[config.mk]
export PLATFORM = asap7
export DESIGN_NAME = hazard_forward_unit_flat
export DESIGN_NICKNAME = d
export VERILOG_FILES = /design/src/rtl/hazard_forward_unit_if.sv /design/src/rtl/hazard_forward_unit.sv /design/src/flat_wrapper.sv
export SDC_FILE = /design/constraint.sdc
export NUM_CORES = 1
export LEC_CHECK = 0
export ABC_AREA = 1
export BUFFER_PORTS_ARGS = -buffer_cell BUFx2_ASAP7_75t_R
export CORE_ASPECT_RATIO = 1.75
export CORE_MARGIN = 1.2
export CORE_UTILIZATION = 46
export CORNER = TC
export CTS_BUF_LIST = BUFx4_ASAP7_75t_R BUFx8_ASAP7_75t_R
export DETAILED_ROUTE_END_ITERATION = 10
export PLACE_DENSITY = 0.75
export SLEW_MARGIN = 20
export SYNTH_ARGS = -nofsm -noshare
export SYNTH_HDL_FRONTEND = slang
export SYNTH_SLANG_ARGS = --single-unit
[constraint.sdc]
# times in ps, capacitances in fF
create_clock -name clk -period 445 [get_ports clk]
set_clock_uncertainty 20 [all_clocks]
set_input_delay 89 -clock clk [delete_from_list [all_inputs] [get_ports clk]]
set_output_delay 89 -clock clk [all_outputs]
set_load 3 [all_outputs]
[src/rtl/hazard_forward_unit_if.sv]
// -----------------------------------------------------------------------------
// hazard_forward_unit_if
//
// Bundle of the pipeline-side signals exchanged with hazard_forward_unit.
// The pipeline (master) drives decode/EX/MEM/WB information and receives
// enables, flush/bubble controls and the forwarded ALU operands.  The hazard
// unit itself connects through the slave modport.
//
// Signal summary (pipeline -> unit):
//   mem_hold                memory stage busy, freezes the whole pipeline
//   id_valid                decode slot holds a real instruction
//   id_rs, id_rd            decode source / destination register addresses
//   id_rs_used, id_rd_used  decode operand actually read
//   id_reg_write            decode instruction writes a register
//   id_mem_read             decode instruction is a load
//   ex_branch_taken         EX resolved a taken branch/jump
//   ex_rs_data, ex_rd_data  operands from the ID-EX register
//   mem_result              ALU result held in EX-MEM
//   wb_result               write-back data
// Signal summary (unit -> pipeline):
//   pc_en, fd_en            PC and IF-ID register enables
//   fd_flush                clear IF-ID to NOP
//   de_bubble               load NOP into ID-EX
//   fwd_src_sel/fwd_dst_sel 0 = register file, 1 = MEM, 2 = WB
//   src_fwd, dst_fwd        forwarded ALU operands
//   state                   0 RUN, 1 STALL, 2 FLUSH
//   stall_cnt               saturating count of stall + flush cycles
// -----------------------------------------------------------------------------
interface hazard_forward_unit_if #(
   parameter int REG_AW = 3,
   parameter int DATA_W = 16,
   parameter int CNT_W  = 16
);
   logic              mem_hold;
   logic              id_valid;
   logic [REG_AW-1:0] id_rs;
   logic [REG_AW-1:0] id_rd;
   logic              id_rs_used;
   logic              id_rd_used;
   logic              id_reg_write;
   logic              id_mem_read;
   logic              ex_branch_taken;
   logic [DATA_W-1:0] ex_rs_data;
   logic [DATA_W-1:0] ex_rd_data;
   logic [DATA_W-1:0] mem_result;
   logic [DATA_W-1:0] wb_result;

   logic              pc_en;
   logic              fd_en;
   logic              fd_flush;
   logic              de_bubble;
   logic [1:0]        fwd_src_sel;
   logic [1:0]        fwd_dst_sel;
   logic [DATA_W-1:0] src_fwd;
   logic [DATA_W-1:0] dst_fwd;
   logic [1:0]        state;
   logic [CNT_W-1:0]  stall_cnt;

   modport master (
      output mem_hold, id_valid, id_rs, id_rd, id_rs_used, id_rd_used,
             id_reg_write, id_mem_read, ex_branch_taken,
             ex_rs_data, ex_rd_data, mem_result, wb_result,
      input  pc_en, fd_en, fd_flush, de_bubble, fwd_src_sel, fwd_dst_sel,
             src_fwd, dst_fwd, state, stall_cnt
   );

   modport slave (
      input  mem_hold, id_valid, id_rs, id_rd, id_rs_used, id_rd_used,
             id_reg_write, id_mem_read, ex_branch_taken,
             ex_rs_data, ex_rd_data, mem_result, wb_result,
      output pc_en, fd_en, fd_flush, de_bubble, fwd_src_sel, fwd_dst_sel,
             src_fwd, dst_fwd, state, stall_cnt
   );
endinterface

[src/rtl/hazard_forward_unit.sv]
// -----------------------------------------------------------------------------
// hazard_forward_unit
//
// Hazard detection and operand forwarding for the five-stage pipeline.  A
// private scoreboard mirrors the instructions in EX, MEM and WB; from it the
// unit selects ALU operands (register file / MEM result / WB data) and drives
// PC / IF-ID enables, IF-ID flush and ID-EX bubble.  It also sequences the
// multi-cycle flush after a taken branch, freezes everything on mem_hold and
// counts bubble cycles in a saturating counter.
//
// Parameters:
//   REG_AW       register address width
//   DATA_W       operand width
//   FLUSH_DEPTH  IF-ID flush cycles after a taken branch/jump (1..7)
//   CNT_W        stall counter width
//
// Ports:
//   clk    rising-edge clock
//   RESET  asynchronous active-low reset
//   hfu    pipeline bundle (slave side), see hazard_forward_unit_if
//
// Build option:
//   HDU_LOAD_STALL_EN  when defined, load-use hazards stall decode (STALL
//                      state).  When undefined the toolchain is trusted to
//                      pad loads with two NOPs and STALL is never entered.
// -----------------------------------------------------------------------------
module hazard_forward_unit #(
   parameter int REG_AW      = 3,
   parameter int DATA_W      = 16,
   parameter int FLUSH_DEPTH = 2,
   parameter int CNT_W       = 16
) (
   input  logic                 clk,
   input  logic                 RESET,
   hazard_forward_unit_if.slave hfu
);

   typedef struct packed {
      logic              valid;
      logic [REG_AW-1:0] rs;
      logic [REG_AW-1:0] rd;
      logic              rs_used;
      logic              rd_used;
      logic              reg_write;
      logic              mem_read;
   } slot_t;

   typedef enum logic [1:0] {
      ST_RUN   = 2'd0,
      ST_STALL = 2'd1,
      ST_FLUSH = 2'd2
   } state_t;

   // Counter value loaded on a taken branch; the branch cycle itself is the
   // first flush cycle, so FLUSH lasts FLUSH_DEPTH-1 further cycles.
   localparam logic [2:0] FLUSH_RELOAD = 3'(FLUSH_DEPTH - 1);

   localparam logic [1:0] SEL_RF  = 2'd0;
   localparam logic [1:0] SEL_MEM = 2'd1;
   localparam logic [1:0] SEL_WB  = 2'd2;

   slot_t             ex_q, ex_d;
   slot_t             mem_q, mem_d;
   slot_t             wb_q, wb_d;
   slot_t             id_slot_s;
   state_t            state_q, state_d;
   logic [2:0]        flush_cnt_q, flush_cnt_d;
   logic [CNT_W-1:0]  stall_cnt_q, stall_cnt_d;

   logic              advance_s;
   logic              load_use_s;
   logic              pc_en_s;
   logic              fd_en_s;
   logic              fd_flush_s;
   logic              de_bubble_s;
   logic [1:0]        src_sel_s;
   logic [1:0]        dst_sel_s;
   logic [DATA_W-1:0] src_fwd_s;
   logic [DATA_W-1:0] dst_fwd_s;

   // A load in MEM has no data yet, so it never feeds the MEM path.
   function automatic logic mem_match(input slot_t s, input logic [REG_AW-1:0] addr);
      return s.valid & s.reg_write & ~s.mem_read & (s.rd == addr);
   endfunction

   // WB carries both ALU results and load data.
   function automatic logic wb_match(input slot_t s, input logic [REG_AW-1:0] addr);
      return s.valid & s.reg_write & (s.rd == addr);
   endfunction

   // Operand select with MEM taking priority over the older WB value.
   function automatic logic [1:0] fwd_sel(input slot_t m, input slot_t w,
                                          input logic used,
                                          input logic [REG_AW-1:0] addr);
      logic [1:0] sel;
      if (!used) begin
         sel = SEL_RF;
      end else if (mem_match(m, addr)) begin
         sel = SEL_MEM;
      end else if (wb_match(w, addr)) begin
         sel = SEL_WB;
      end else begin
         sel = SEL_RF;
      end
      return sel;
   endfunction

`ifdef HDU_LOAD_STALL_EN
   // True when a load sitting in slot s will write addr.
   function automatic logic load_match(input slot_t s, input logic [REG_AW-1:0] addr);
      return s.valid & s.reg_write & s.mem_read & (s.rd == addr);
   endfunction
`endif

   // Pack the decode-stage fields; a non-valid decode becomes an empty slot.
   always_comb begin
      id_slot_s = '0;
      if (hfu.id_valid) begin
         id_slot_s.valid     = 1'b1;
         id_slot_s.rs        = hfu.id_rs;
         id_slot_s.rd        = hfu.id_rd;
         id_slot_s.rs_used   = hfu.id_rs_used;
         id_slot_s.rd_used   = hfu.id_rd_used;
         id_slot_s.reg_write = hfu.id_reg_write;
         id_slot_s.mem_read  = hfu.id_mem_read;
      end else begin
         id_slot_s = '0;
      end
   end

   // Load-use detection against the loads still in EX or MEM.
`ifdef HDU_LOAD_STALL_EN
   always_comb begin
      load_use_s = hfu.id_valid &
                   ((hfu.id_rs_used & (load_match(ex_q, hfu.id_rs) | load_match(mem_q, hfu.id_rs))) |
                    (hfu.id_rd_used & (load_match(ex_q, hfu.id_rd) | load_match(mem_q, hfu.id_rd))));
   end
`else
   always_comb begin
      load_use_s = 1'b0;
   end
`endif

   // Forwarding selects for the instruction currently in EX.
   always_comb begin
      src_sel_s = fwd_sel(mem_q, wb_q, ex_q.valid & ex_q.rs_used, ex_q.rs);
      dst_sel_s = fwd_sel(mem_q, wb_q, ex_q.valid & ex_q.rd_used, ex_q.rd);
   end

   // Operand muxes driven by the selects.
   always_comb begin
      case (src_sel_s)
         SEL_MEM: src_fwd_s = hfu.mem_result;
         SEL_WB:  src_fwd_s = hfu.wb_result;
         default: src_fwd_s = hfu.ex_rs_data;
      endcase
      case (dst_sel_s)
         SEL_MEM: dst_fwd_s = hfu.mem_result;
         SEL_WB:  dst_fwd_s = hfu.wb_result;
         default: dst_fwd_s = hfu.ex_rd_data;
      endcase
   end

   // Control FSM next-state and pipeline controls.
   // Priority: reset > mem_hold > taken branch > load-use hazard.
   always_comb begin
      state_d     = state_q;
      flush_cnt_d = flush_cnt_q;
      pc_en_s     = 1'b1;
      fd_en_s     = 1'b1;
      fd_flush_s  = 1'b0;
      de_bubble_s = 1'b0;
      advance_s   = 1'b0;
      if (!RESET) begin
         // Controls sit at their idle values while reset is asserted,
         // independent of what the pipeline presents.
         advance_s = 1'b0;
      end else if (hfu.mem_hold) begin
         // Full freeze; a branch presented now is ignored.
         pc_en_s = 1'b0;
         fd_en_s = 1'b0;
      end else begin
         advance_s = 1'b1;
         case (state_q)
            ST_RUN, ST_STALL: begin
               if (hfu.ex_branch_taken) begin
                  fd_flush_s  = 1'b1;
                  de_bubble_s = 1'b1;
                  flush_cnt_d = FLUSH_RELOAD;
                  if (FLUSH_RELOAD != 3'd0) begin
                     state_d = ST_FLUSH;
                  end else begin
                     state_d = ST_RUN;
                  end
               end else if (load_use_s) begin
                  pc_en_s     = 1'b0;
                  fd_en_s     = 1'b0;
                  de_bubble_s = 1'b1;
                  state_d     = ST_STALL;
               end else begin
                  state_d = ST_RUN;
               end
            end
            ST_FLUSH: begin
               fd_flush_s  = 1'b1;
               de_bubble_s = 1'b1;
               if (hfu.ex_branch_taken) begin
                  flush_cnt_d = FLUSH_RELOAD;
                  if (FLUSH_RELOAD != 3'd0) begin
                     state_d = ST_FLUSH;
                  end else begin
                     state_d = ST_RUN;
                  end
               end else if (flush_cnt_q <= 3'd1) begin
                  flush_cnt_d = 3'd0;
                  state_d     = ST_RUN;
               end else begin
                  flush_cnt_d = flush_cnt_q - 3'd1;
                  state_d     = ST_FLUSH;
               end
            end
            default: begin
               flush_cnt_d = 3'd0;
               state_d     = ST_RUN;
            end
         endcase
      end
   end

   // Scoreboard shift: decode (or a bubble) enters EX, older slots age.
   always_comb begin
      ex_d  = ex_q;
      mem_d = mem_q;
      wb_d  = wb_q;
      if (advance_s) begin
         if (de_bubble_s) begin
            ex_d = '0;
         end else begin
            ex_d = id_slot_s;
         end
         mem_d = ex_q;
         wb_d  = mem_q;
      end else begin
         ex_d  = ex_q;
         mem_d = mem_q;
         wb_d  = wb_q;
      end
   end

   // Saturating count of every advancing cycle that inserts a bubble.
   always_comb begin
      stall_cnt_d = stall_cnt_q;
      if (advance_s && de_bubble_s && (stall_cnt_q != {CNT_W{1'b1}})) begin
         stall_cnt_d = stall_cnt_q + {{(CNT_W-1){1'b0}}, 1'b1};
      end else begin
         stall_cnt_d = stall_cnt_q;
      end
   end

   // State registers; reset clears slots, FSM and counters.
   always_ff @(posedge clk or negedge RESET) begin
      if (!RESET) begin
         ex_q        <= '0;
         mem_q       <= '0;
         wb_q        <= '0;
         state_q     <= ST_RUN;
         flush_cnt_q <= 3'd0;
         stall_cnt_q <= {CNT_W{1'b0}};
      end else begin
         ex_q        <= ex_d;
         mem_q       <= mem_d;
         wb_q        <= wb_d;
         state_q     <= state_d;
         flush_cnt_q <= flush_cnt_d;
         stall_cnt_q <= stall_cnt_d;
      end
   end

   assign hfu.pc_en       = pc_en_s;
   assign hfu.fd_en       = fd_en_s;
   assign hfu.fd_flush    = fd_flush_s;
   assign hfu.de_bubble   = de_bubble_s;
   assign hfu.fwd_src_sel = src_sel_s;
   assign hfu.fwd_dst_sel = dst_sel_s;
   assign hfu.src_fwd     = src_fwd_s;
   assign hfu.dst_fwd     = dst_fwd_s;
   assign hfu.state       = state_q;
   assign hfu.stall_cnt   = stall_cnt_q;

endmodule

[src/flat_wrapper.sv]
// flat-port wrapper written by rule: the top's interface ports become plain ports
module hazard_forward_unit_flat 
#(
   parameter int REG_AW      = 3,
   parameter int DATA_W      = 16,
   parameter int FLUSH_DEPTH = 2,
   parameter int CNT_W       = 16
)
  (clk, RESET, hfu_mem_hold, hfu_id_valid, hfu_id_rs, hfu_id_rd, hfu_id_rs_used, hfu_id_rd_used, hfu_id_reg_write, hfu_id_mem_read, hfu_ex_branch_taken, hfu_ex_rs_data, hfu_ex_rd_data, hfu_mem_result, hfu_wb_result, hfu_pc_en, hfu_fd_en, hfu_fd_flush, hfu_de_bubble, hfu_fwd_src_sel, hfu_fwd_dst_sel, hfu_src_fwd, hfu_dst_fwd, hfu_state, hfu_stall_cnt);
  hazard_forward_unit_if #(.REG_AW(REG_AW), .DATA_W(DATA_W), .CNT_W(CNT_W)) hfu_i ();
  input  logic clk;
  input  logic RESET;
  input wire logic [$bits(hfu_i.mem_hold)-1:0] hfu_mem_hold;
  input wire logic [$bits(hfu_i.id_valid)-1:0] hfu_id_valid;
  input wire logic [$bits(hfu_i.id_rs)-1:0] hfu_id_rs;
  input wire logic [$bits(hfu_i.id_rd)-1:0] hfu_id_rd;
  input wire logic [$bits(hfu_i.id_rs_used)-1:0] hfu_id_rs_used;
  input wire logic [$bits(hfu_i.id_rd_used)-1:0] hfu_id_rd_used;
  input wire logic [$bits(hfu_i.id_reg_write)-1:0] hfu_id_reg_write;
  input wire logic [$bits(hfu_i.id_mem_read)-1:0] hfu_id_mem_read;
  input wire logic [$bits(hfu_i.ex_branch_taken)-1:0] hfu_ex_branch_taken;
  input wire logic [$bits(hfu_i.ex_rs_data)-1:0] hfu_ex_rs_data;
  input wire logic [$bits(hfu_i.ex_rd_data)-1:0] hfu_ex_rd_data;
  input wire logic [$bits(hfu_i.mem_result)-1:0] hfu_mem_result;
  input wire logic [$bits(hfu_i.wb_result)-1:0] hfu_wb_result;
  output wire logic [$bits(hfu_i.pc_en)-1:0] hfu_pc_en;
  output wire logic [$bits(hfu_i.fd_en)-1:0] hfu_fd_en;
  output wire logic [$bits(hfu_i.fd_flush)-1:0] hfu_fd_flush;
  output wire logic [$bits(hfu_i.de_bubble)-1:0] hfu_de_bubble;
  output wire logic [$bits(hfu_i.fwd_src_sel)-1:0] hfu_fwd_src_sel;
  output wire logic [$bits(hfu_i.fwd_dst_sel)-1:0] hfu_fwd_dst_sel;
  output wire logic [$bits(hfu_i.src_fwd)-1:0] hfu_src_fwd;
  output wire logic [$bits(hfu_i.dst_fwd)-1:0] hfu_dst_fwd;
  output wire logic [$bits(hfu_i.state)-1:0] hfu_state;
  output wire logic [$bits(hfu_i.stall_cnt)-1:0] hfu_stall_cnt;
  assign hfu_i.mem_hold = hfu_mem_hold;
  assign hfu_i.id_valid = hfu_id_valid;
  assign hfu_i.id_rs = hfu_id_rs;
  assign hfu_i.id_rd = hfu_id_rd;
  assign hfu_i.id_rs_used = hfu_id_rs_used;
  assign hfu_i.id_rd_used = hfu_id_rd_used;
  assign hfu_i.id_reg_write = hfu_id_reg_write;
  assign hfu_i.id_mem_read = hfu_id_mem_read;
  assign hfu_i.ex_branch_taken = hfu_ex_branch_taken;
  assign hfu_i.ex_rs_data = hfu_ex_rs_data;
  assign hfu_i.ex_rd_data = hfu_ex_rd_data;
  assign hfu_i.mem_result = hfu_mem_result;
  assign hfu_i.wb_result = hfu_wb_result;
  assign hfu_pc_en = hfu_i.pc_en;
  assign hfu_fd_en = hfu_i.fd_en;
  assign hfu_fd_flush = hfu_i.fd_flush;
  assign hfu_de_bubble = hfu_i.de_bubble;
  assign hfu_fwd_src_sel = hfu_i.fwd_src_sel;
  assign hfu_fwd_dst_sel = hfu_i.fwd_dst_sel;
  assign hfu_src_fwd = hfu_i.src_fwd;
  assign hfu_dst_fwd = hfu_i.dst_fwd;
  assign hfu_state = hfu_i.state;
  assign hfu_stall_cnt = hfu_i.stall_cnt;
  hazard_forward_unit #(.REG_AW(REG_AW), .DATA_W(DATA_W), .FLUSH_DEPTH(FLUSH_DEPTH), .CNT_W(CNT_W)) u_core (.clk(clk), .RESET(RESET), .hfu(hfu_i));
endmodule
==> results.yml, run 1 <==
clock_network:
  tritoncts: "done"
  cts.path.max_buffers: 2
  numCtsBuffers: 5
  clkTransAtPathRegs_ps: 25
  cts-root-buf: "BUFx4"
  cts_sinks: 42
  worstSkewPairLatency_ps: 57
  cts_hold_buf: 0
  htreeDepth: 2
final_layout:
  n_antenna_cell: 0
  synthToLayoutAreaGrowth_pct: 30.70
  drive_gt1_frac: 0.3692
  final_nets: 720
die:
  die_area_um2: 187.8
  start_util: 0.4721
  row_count: 54
  ios: 137
  design.core.area_um2: 122.8
  die_x_um: 10.89
  die_y_um: 17.25
grt:
  grt_busiest_layer: "M3"
  use_m2: 0.1588
  grt_pass1_wl_mm: 2.029
  grtUsageTotal: 0.08112
  grt_pass1_vias: 4194
  grt_use_m3: 0.1826
  grt_max_degree: 49
  overflow: 0
  grtUsagem4: 0.02017
routing:
  route.detailed.drc: 0
  dr.first_iter.drc_count: 68
  vias: 4333
  antenna_left: 0
  routed_via_density: 5.777
  finalWirelength_mm: 1.305
  dr.pass1.iters: 4
  avgRoutedWirePerCell_um: 1.740
yosys:
  async_flop_share: 1.000
  yosysSeqAreaShare: 0.2746
  yosysWarnings: 1
  netlist.top_cell.by_area: "DFFASRHQNx1"
  ys.flop_type: "DFFASRHQNx1"
  ys_ff_latch: 42
  syn_area_um2: 57.99
  yosys-top-cells-count: "NOR2x1 (89), INVx1 (70), NAND2x1 (43)"
  synthCells: 453
  synth_area_leaders: "DFFASRHQNx1 (27%), NOR2x1 (13%), NOR3x1 (9.7%)"
  avgSynthCellArea_um2: 0.1280
  synth.top_cell.area_share: 0.2746
  yosysMostFrequentCell: "NOR2x1"
  ys_types: 32
sta:
  setup_viol: 0
  layout_setup_ws_ps: 6.351
  final.min_clock_period_ps: 438.6
  report.final.slew_viol_count: 0
  period_share: 0.9857
  fmax_mhz: 2280
  hold_violations: 0
  whs_ps: 27.56
  tightest_slew_ps: 138.7
  rsz0062_at_grt: "true"
  slew_headroom: 0.5666
placement:
  portBuffers: 135
  pre_cts_ws_ps: 37.28
  hpwl_mm: 1.053
  place_congestion: 0.5577
worst_setup_path:
  r2r-start: "u_core.hfu.stall_cnt[1]$_DFFE_PN0P_"
  endpoint_kind: "output pin"
  crit_fanout: 16
  r2r-end: "u_core.hfu.stall_cnt[3]$_DFFE_PN0P_"
  worstPathArrival_ps: 330
  cp-start-kind: "register"
  required_ps: 336
  r2r_slack_ps: 101
  critPathKind: "reg -> out"
  reg2regPathDepth: 7
outcome:
  outcome: "complete, no violations"
pwr:
  p_per_area_mw_per_mm2: 4583
  p_leak_nw: 57.92
  peakVddDrop_v: 0.001558
job:
  drv_cap: 0
min_path:
  hold_class: "in -> reg"
  hold_path_depth: 2
  hp-start: "hfu_id_rd[1]"
  hold_end: "u_core.ex_q[5]$_DFFE_PN0P_"
## critical path, stage by stage, from the launching register on
cell and delay (ps):
DFFASRHQNx1 75, XOR2x2 46, NOR2x2 14, NAND3x2 16
BUFx4f 42, NOR3x1 24, NOR2x1 16, NAND2x1 10
BUFx2 25
## power breakdown
group / switching (mW) / internal [mW] / leakage [nW] / total, mW
Sequential: 0.0240 / 0.105 / 6.54 / 0.129
Combinational: 0.0869 / 0.0723 / 50.6 / 0.159
Clock: 0.0369 / 0.0225 / 0.776 / 0.0594
## cells in the final DEF, fill, tap and decap left out
cell	n
AND2x2	10
AND3x1	6
AND3x2	1
AND4x1	1
AO21x1	16
AO22x1	11
AO32x1	1
AOI211x1	1
AOI21x1	9
AOI22x1	1
BUFx12f	1
BUFx16f	1
BUFx2	113
BUFx3	37
BUFx4	5
BUFx4f	2
BUFx6f	9
BUFx8	1
DFFASRHQNx1	42
INVx1	70
INVx2	9
INVx3	1
NAND2x1	40
NAND2x2	7
NAND3x1	34
NAND3x2	3
NOR2x1	79
NOR2x2	15
NOR3x1	35
NOR3x2	1
OA21x2	1
OAI21x1	13
OR3x1	2
OR4x1	1
TIEHIx1	42
TIELOx1	1
XNOR2x2	8
XOR2x2	12
## registers in the layout (all words and copies together), names as in the netlist
register,cells
u_core.ex_q,11
u_core.hfu.stall_cnt,16
u_core.mem_q,6
u_core.wb_q,5
u_core.hfu.state,1
u_core.flush_cnt_q,3
## worst max-delay path by stage
stage                                 start              end  slack [ps]
2_1_floorplan   u_core.mem_q[5]$_DFFE_PN0P_  hfu_dst_fwd[10]          65
3_3_place_gp    u_core.mem_q[5]$_DFFE_PN0P_   hfu_dst_fwd[0]          43
3_5_place_dp    u_core.mem_q[6]$_DFFE_PN0P_  hfu_dst_fwd[15]          37
4_1_cts         u_core.mem_q[6]$_DFFE_PN0P_  hfu_dst_fwd[15]        -0.8
5_1_grt        u_core.mem_q[10]$_DFFE_PN0P_  hfu_src_fwd[15]          -7
6_report         u_core.ex_q[9]$_DFFE_PN0P_   hfu_src_fwd[2]           6
## timing repair
item                       4_1_cts  5_1_grt
setup endpoints to repair       32       32
setup buffers                   10        3
cloned                           0        3
resized for setup                9       45
pin swaps                        3       14
## kinds of logic (layout without fill, tap and decap cells)
| family | count (synthesis) | in the layout | share of synthesized area |
|---|---|---|---|
| AOI/OAI and AO/OA | 53 | 53 | 0.1026 |
| xor gates and xnor gates | 20 | 20 | 0.05532 |
| buffers and inverters | 101 | 249 | 0.1008 |
| DFF | 42 | 42 | 0.2746 |
| other | 2 | 43 | 0.001509 |
| and+or+nand+nor | 235 | 235 | 0.4652 |
## area by class of cell
cell class | instances | area, um2
Fill cell | 638 | 47.04
Multi-Input combinational cell | 308 | 36.89
Sequential cell | 42 | 15.92
Timing Repair Buffer | 164 | 13.78
Inverter | 77 | 3.470
Tap cell | 108 | 3.149
Tie cell | 43 | 1.881
Clock buffer | 5 | 0.5103
Clock inverter | 3 | 0.1895
## metrics by stage
stage / area, um2 / cells / setup TNS, ps / power, mW / utilization
floorplan: 59.78 / 494 / 0 / 0.2441 / -
CTS: 73.83 / 744 / -0.8109 / 0.3439 / 0.6011
global route: 75.79 / 750 / -124.0 / 0.3613 / 0.6170
finish: 75.79 / 750 / 0 / 0.3473 / 0.6170
detailed placement: 71.65 / 726 / 0 / 0.2831 / 0.5833
global placement: 71.65 / 726 / 0 / 0.2806 / 0.5833
## layer usage
layer	wire length [um]	share of wire
M2	457	0.35
M5	55	0.042
M7	0	0
M4	95	0.073
M3	696	0.53
M6	0	0
No activity file was read; power rests on OpenSTA's default activity.
==> run 2, diff against run 1 <==
==> constraint.sdc (replaced) <==
# times in ps, capacitances in fF
create_clock -name clk -period 520 [get_ports clk]
set_clock_uncertainty 20 [all_clocks]
set_input_delay 104 -clock clk [delete_from_list [all_inputs] [get_ports clk]]
set_output_delay 104 -clock clk [all_outputs]
set_load 3 [all_outputs]
==> results.yml, run 2 (synthesis gave the netlist of run 1 again) <==
outcome:
  outcome: "complete, no violations"
die:
  design.core.area_um2: 122.8
  die_x_um: 10.89
  die_area_um2: 187.8
  die_y_um: 17.25
  row_count: 54
  ios: 137
  start_util: 0.4721
sta:
  setup_viol: 0
  tightest_slew_ps: 139.3
  rsz0062_at_grt: "false"
  fmax_mhz: 1981
  period_share: 0.9709
  hold_violations: 0
  slew_headroom: 0.5646
  setup_tns_ps: 0
  layout_setup_ws_ps: 15.14
  report.final.slew_viol_count: 0
  final.min_clock_period_ps: 504.9
pwr:
  peakVddDrop_v: 0.001499
  swShare: 0.4255
  pwr-share-comb: 0.442
  p_seq_frac: 0.385
  p_switching_mw: 0.1228
  p_per_area_mw_per_mm2: 3985
  pwr-share-clk: 0.173
  p_int_mw: 0.1658
  p_leak_nw: 50.66
worst_setup_path:
  cp-start-kind: "register"
  endpoint_kind: "output pin"
  crit_fanout: 17
  worstPathArrival_ps: 381
  critPathKind: "reg -> out"
  required_ps: 396
clock_network:
  cts_setup_buffers: 2
  cts_sinks: 42
  clkTransAtPathRegs_ps: 25
  cts-root-buf: "BUFx4"
  cts_resized: 0
  htreeDepth: 2
  worstSkewPairLatency_ps: 56
  cts.path.max_buffers: 2
  numCtsBuffers: 5
  cts_hold_buf: 0
  tritoncts: "done"
grt:
  grtUsageTotal: 0.08125
  grt_pass1_vias: 4232
  grt_pass1_wl_mm: 2.042
  grt_max_degree: 49
  overflow: 0
final_layout:
  n_antenna_cell: 0
  largest_reg_flops: 16
  drive_gt1_frac: 0.3312
  most-common-layout-cells: "BUFx2 (135), NOR2x1 (89), INVx1 (70), NAND2x1 (43)"
  final_nets: 703
  synthToLayoutAreaGrowth_pct: 24.92
  final_common_cell: "BUFx2"
job:
  drv_cap: 0
routing:
  dr.first_iter.drc_count: 76
  antenna_left: 0
  route.detailed.drc: 0
  dr.pass1.iters: 4
  vias: 4223
  finalWirelength_mm: 1.246
  avgRoutedWirePerCell_um: 1.700
  routed_via_density: 5.761
placement:
  portBuffers: 135
  pre_cts_ws_ps: 63.37
  hpwl_mm: 1.061
  place_congestion: 0.5403
min_path:
  hold_class: "reg -> reg"
run 2: changes by cell type in the layout (fill, tap and decap cells not counted), sizes merged:
cell,change
BUF,-17
run 2: stage by stage:
stage	instances	instance area (um2)	hold slack (ps)	power, mW	util
after global routing	733	72.43	39.17	0.3004	0.5897
after CTS	733	72.43	37.68	0.2915	0.5897
after detailed placement	723	71.44	38.45	0.2418	0.5817
after global placement	723	71.44	35.51	0.2397	0.5817
final	733	72.43	37.68	0.2886	0.5897
after floorplan	494	59.78	33.50	0.2089	-
run 2: layout make-up:
type / count / area (um2)
inverter: 77 / 3.470
multi-input combinational: 308 / 36.13
clock buffer: 5 / 0.5103
timing repair buffer: 147 / 11.18
clock inverter: 3 / 0.1895
tie: 43 / 1.881
tap: 108 / 3.149
sequential: 42 / 15.92
fill: 695 / 50.39
run 2: per-layer routing:
layer	GRT usage	routed length, um	vias to the layer above
M4	0.01513	87	52
M3	0.1807	661	238
M6	0	0	0
M2	0.1652	441	2229
M7	0	0	-
M5	0.03064	56	0
M1	-	-	1704
run 2: power by group through the flow:
stage	clock network [mW]	registers, mW	logic, mW
6_report	0.0499	0.111	0.128
5_1_grt	0.0534	0.113	0.134
4_1_cts	0.0514	0.111	0.129
3_5_place_dp	0	0.114	0.128
3_3_place_gp	0	0.113	0.127
2_1_floorplan	0	0.107	0.102
run 2: final timing paths:
check / start / end / slack (ps) / depth (start not counted)
max in group asynchronous: RESET / u_core.wb_q[6]$_DFFE_PN0P_ / 373 / 2
min in group asynchronous: RESET / u_core.hfu.state[1]$_DFFE_PN0P_ / 69 / 2
min reg2reg: u_core.flush_cnt_q[2]$_DFFE_PN0P_ / u_core.flush_cnt_q[2]$_DFFE_PN0P_ / 38 / 1
min: u_core.flush_cnt_q[2]$_DFFE_PN0P_ / u_core.flush_cnt_q[2]$_DFFE_PN0P_ / 38 / 1
max reg2reg: u_core.hfu.stall_cnt[7]$_DFFE_PN0P_ / u_core.hfu.stall_cnt[2]$_DFFE_PN0P_ / 193 / 8
max: u_core.mem_q[5]$_DFFE_PN0P_ / hfu_src_fwd[14] / 15 / 10
run 2: worst max-delay path, stage by stage, from the launching register on:
cell	delay (ps)
DFFASRHQNx1	78
XNOR2x2	44
NAND2x1	18
NOR2x2	16
BUFx3	44
INVx2	21
NAND2x2	13
BUFx6f	26
NAND3x1	17
NAND2x1	11
BUFx2	25
==> run 3, diff against run 2 <==
--- a/config.mk
+++ b/config.mk
@@ -6,14 +6,15 @@
 export NUM_CORES = 1
 export LEC_CHECK = 0
 export ABC_AREA = 1
-export BUFFER_PORTS_ARGS = -buffer_cell BUFx2_ASAP7_75t_R
+export CAP_MARGIN = 20
 export CORE_ASPECT_RATIO = 1.75
 export CORE_MARGIN = 1.2
 export CORE_UTILIZATION = 46
 export CORNER = TC
 export CTS_BUF_LIST = BUFx4_ASAP7_75t_R BUFx8_ASAP7_75t_R
 export DETAILED_ROUTE_END_ITERATION = 10
-export PLACE_DENSITY = 0.75
+export DONT_BUFFER_PORTS = 1
+export PLACE_DENSITY = 0.65
 export SLEW_MARGIN = 20
 export SYNTH_ARGS = -nofsm -noshare
 export SYNTH_HDL_FRONTEND = slang
==> constraint.sdc (replaced) <==
# times in ps, capacitances in fF
create_clock -name clk -period 640 [get_ports clk]
set_clock_uncertainty 20 [all_clocks]
set_input_delay 128 -clock clk [delete_from_list [all_inputs] [get_ports clk]]
set_output_delay 128 -clock clk [all_outputs]
set_load 3 [all_outputs]
==> results.yml, run 3 (synthesis gave the netlist of run 1 again) <==
outcome:
  outcome: "complete, no violations"
sta:
  report.final.slew_viol_count: 0
  setup_tns_ps: 0
  setup_viol: 0
  final.min_clock_period_ps: 610.7
  slew_headroom: 0.3423
  rsz0062_at_grt: "false"
  period_share: 0.9542
  hold_violations: 0
  fmax_mhz: 1638
  tightest_slew_ps: 210.5
pwr:
  peakVddDrop_v: 0.001561
  p_leak_nw: 38.05
  p_per_area_mw_per_mm2: 3546
min_path:
  hold_class: "in -> async"
worst_setup_path:
  crit_fanout: 33
  cp-start-kind: "register"
  path_buf_inv: 0
  path_cells: "XNOR2x2, NAND2x1, NOR2x2, NAND2x2, NOR2x1, NOR2x1, NAND2x1"
  required_ps: 492
  cpLargestDelayFamily: "simple AND/OR/NAND/NOR gates"
  max_stage_delay_ps: 119
  reg2regPathDepth: 7
  endpoint_kind: "output pin"
  critPathKind: "reg -> out"
  worstPathArrival_ps: 463
  slowest_stage: "NAND2x2"
  cp.depth: 7
grt:
  grt_pass1_vias: 3571
  grtUsageTotal: 0.07391
  grt_pass1_wl_mm: 1.826
  overflow: 0
  grt_max_degree: 51
clock_network:
  worstSkewPairLatency_ps: 58
  cts_resized: 0
  clkTransAtPathRegs_ps: 28
  cts_sinks: 42
  cts.path.max_buffers: 2
  tritoncts: "done"
  cts-root-buf: "BUFx4"
  numCtsBuffers: 5
  cts_hold_buf: 0
  htreeDepth: 2
  cts_setup_buffers: 0
final_layout:
  n_antenna_cell: 0
  finalInstanceArea_um2: 61.69
  fillers: 662
  most-common-layout-cells: "NOR2x1 (89), INVx1 (70), NAND2x1 (43), DFFASRHQNx1 (42), TIEHIx1 (42)"
  utilization: 0.5023
  final_nets: 559
  largest_reg_flops: 16
  synthToLayoutAreaGrowth_pct: 6.386
  final_common_cell: "NOR2x1"
  drive_gt1_frac: 0.1310
routing:
  vias: 3571
  route.detailed.drc: 0
  antenna_left: 0
  finalWirelength_mm: 1.153
  avgRoutedWirePerCell_um: 1.958
  routed_via_density: 6.063
  dr.first_iter.drc_count: 98
  dr.pass1.iters: 2
placement:
  portBuffers: 0
  hpwl_um: 972.1
  place_area_um2: 60.87
  place_congestion: 0.5443
die:
  die_area_um2: 187.8
  ios: 137
  die_x_um: 10.89
  design.core.area_um2: 122.8
  die_y_um: 17.25
  row_count: 54
  start_util: 0.4721
job:
  drv_cap: 0
==> run 3: cell types whose count changed in the layout (fill, tap and decap cells not counted) <==
| cell | before | now |
|---|---|---|
| INVx5 | 0 | 1 |
| INVx4 | 0 | 1 |
| BUFx2 | 135 | 0 |
| INVx3 | 1 | 0 |
| BUFx3 | 8 | 2 |
| INVx2 | 9 | 7 |
| BUFx6f | 3 | 1 |
| BUFx10 | 1 | 0 |
| INVx6 | 0 | 1 |
==> run 3: metal layers <==
layer,wire length [um],GRT usage
M3,587,0.1625
M5,86,0.03857
M2,370,0.1311
M4,108,0.02689
M7,0,0
M6,0,0
==> run 3: worst reg2reg max path: stages, from the launching register on <==
cell and delay [ps]:
DFFASRHQNx1 90, NOR3x2 41, NAND3x2 35, NOR2x2 20, AOI21x1 43, BUFx6f 39, AOI21x1 15, NOR2x1 12
==> run 3: stage by stage <==
stage               power, mW  setup WS [ps]  hold WS, ps  cells
finish                 0.2188          29.32        21.59    589
global route           0.2273          5.732        19.09    589
CTS                    0.2203          27.42        21.31    589
detailed placement     0.1748          94.97        36.93    581
global placement       0.1736          103.5        35.49    580
floorplan              0.1697          221.0        33.50    494
==> run 3: cell type report <==
class | instances | area [um2] | share of cell area
Inverter | 77 | 3.470 | 0.05625
Clock buffer | 5 | 0.5103 | 0.008272
Timing Repair Buffer | 3 | 0.3208 | 0.005200
Tap cell | 108 | 3.149 | 0.05105
Tie cell | 43 | 1.881 | 0.03049
Clock inverter | 3 | 0.3062 | 0.004963
Sequential cell | 42 | 15.92 | 0.2581
Multi-Input combinational cell | 308 | 36.13 | 0.5857
==> run 3: power breakdown <==
group	switching (mW)	total [mW]	leakage [nW]	internal, mW
combinational	0.0500	0.0817	30.5	0.0317
clock	0.0297	0.0469	0.981	0.0171
sequential	0.0176	0.0902	6.54	0.0727
==> run 3: worst paths after layout <==
check	from	to	slack (ps)
setup / recovery	u_core.mem_q[5]$_DFFE_PN0P_	hfu_src_fwd[8]	29
max in group asynchronous	RESET	u_core.mem_q[1]$_DFFE_PN0P_	554
setup reg to reg	u_core.hfu.stall_cnt[1]$_DFFE_PN0P_	u_core.hfu.stall_cnt[8]$_DFFE_PN0P_	309
hold / removal	RESET	u_core.hfu.stall_cnt[13]$_DFFE_PN0P_	22
hold reg to reg	u_core.flush_cnt_q[2]$_DFFE_PN0P_	u_core.flush_cnt_q[2]$_DFFE_PN0P_	36
min in group clk	u_core.flush_cnt_q[2]$_DFFE_PN0P_	u_core.flush_cnt_q[2]$_DFFE_PN0P_	36
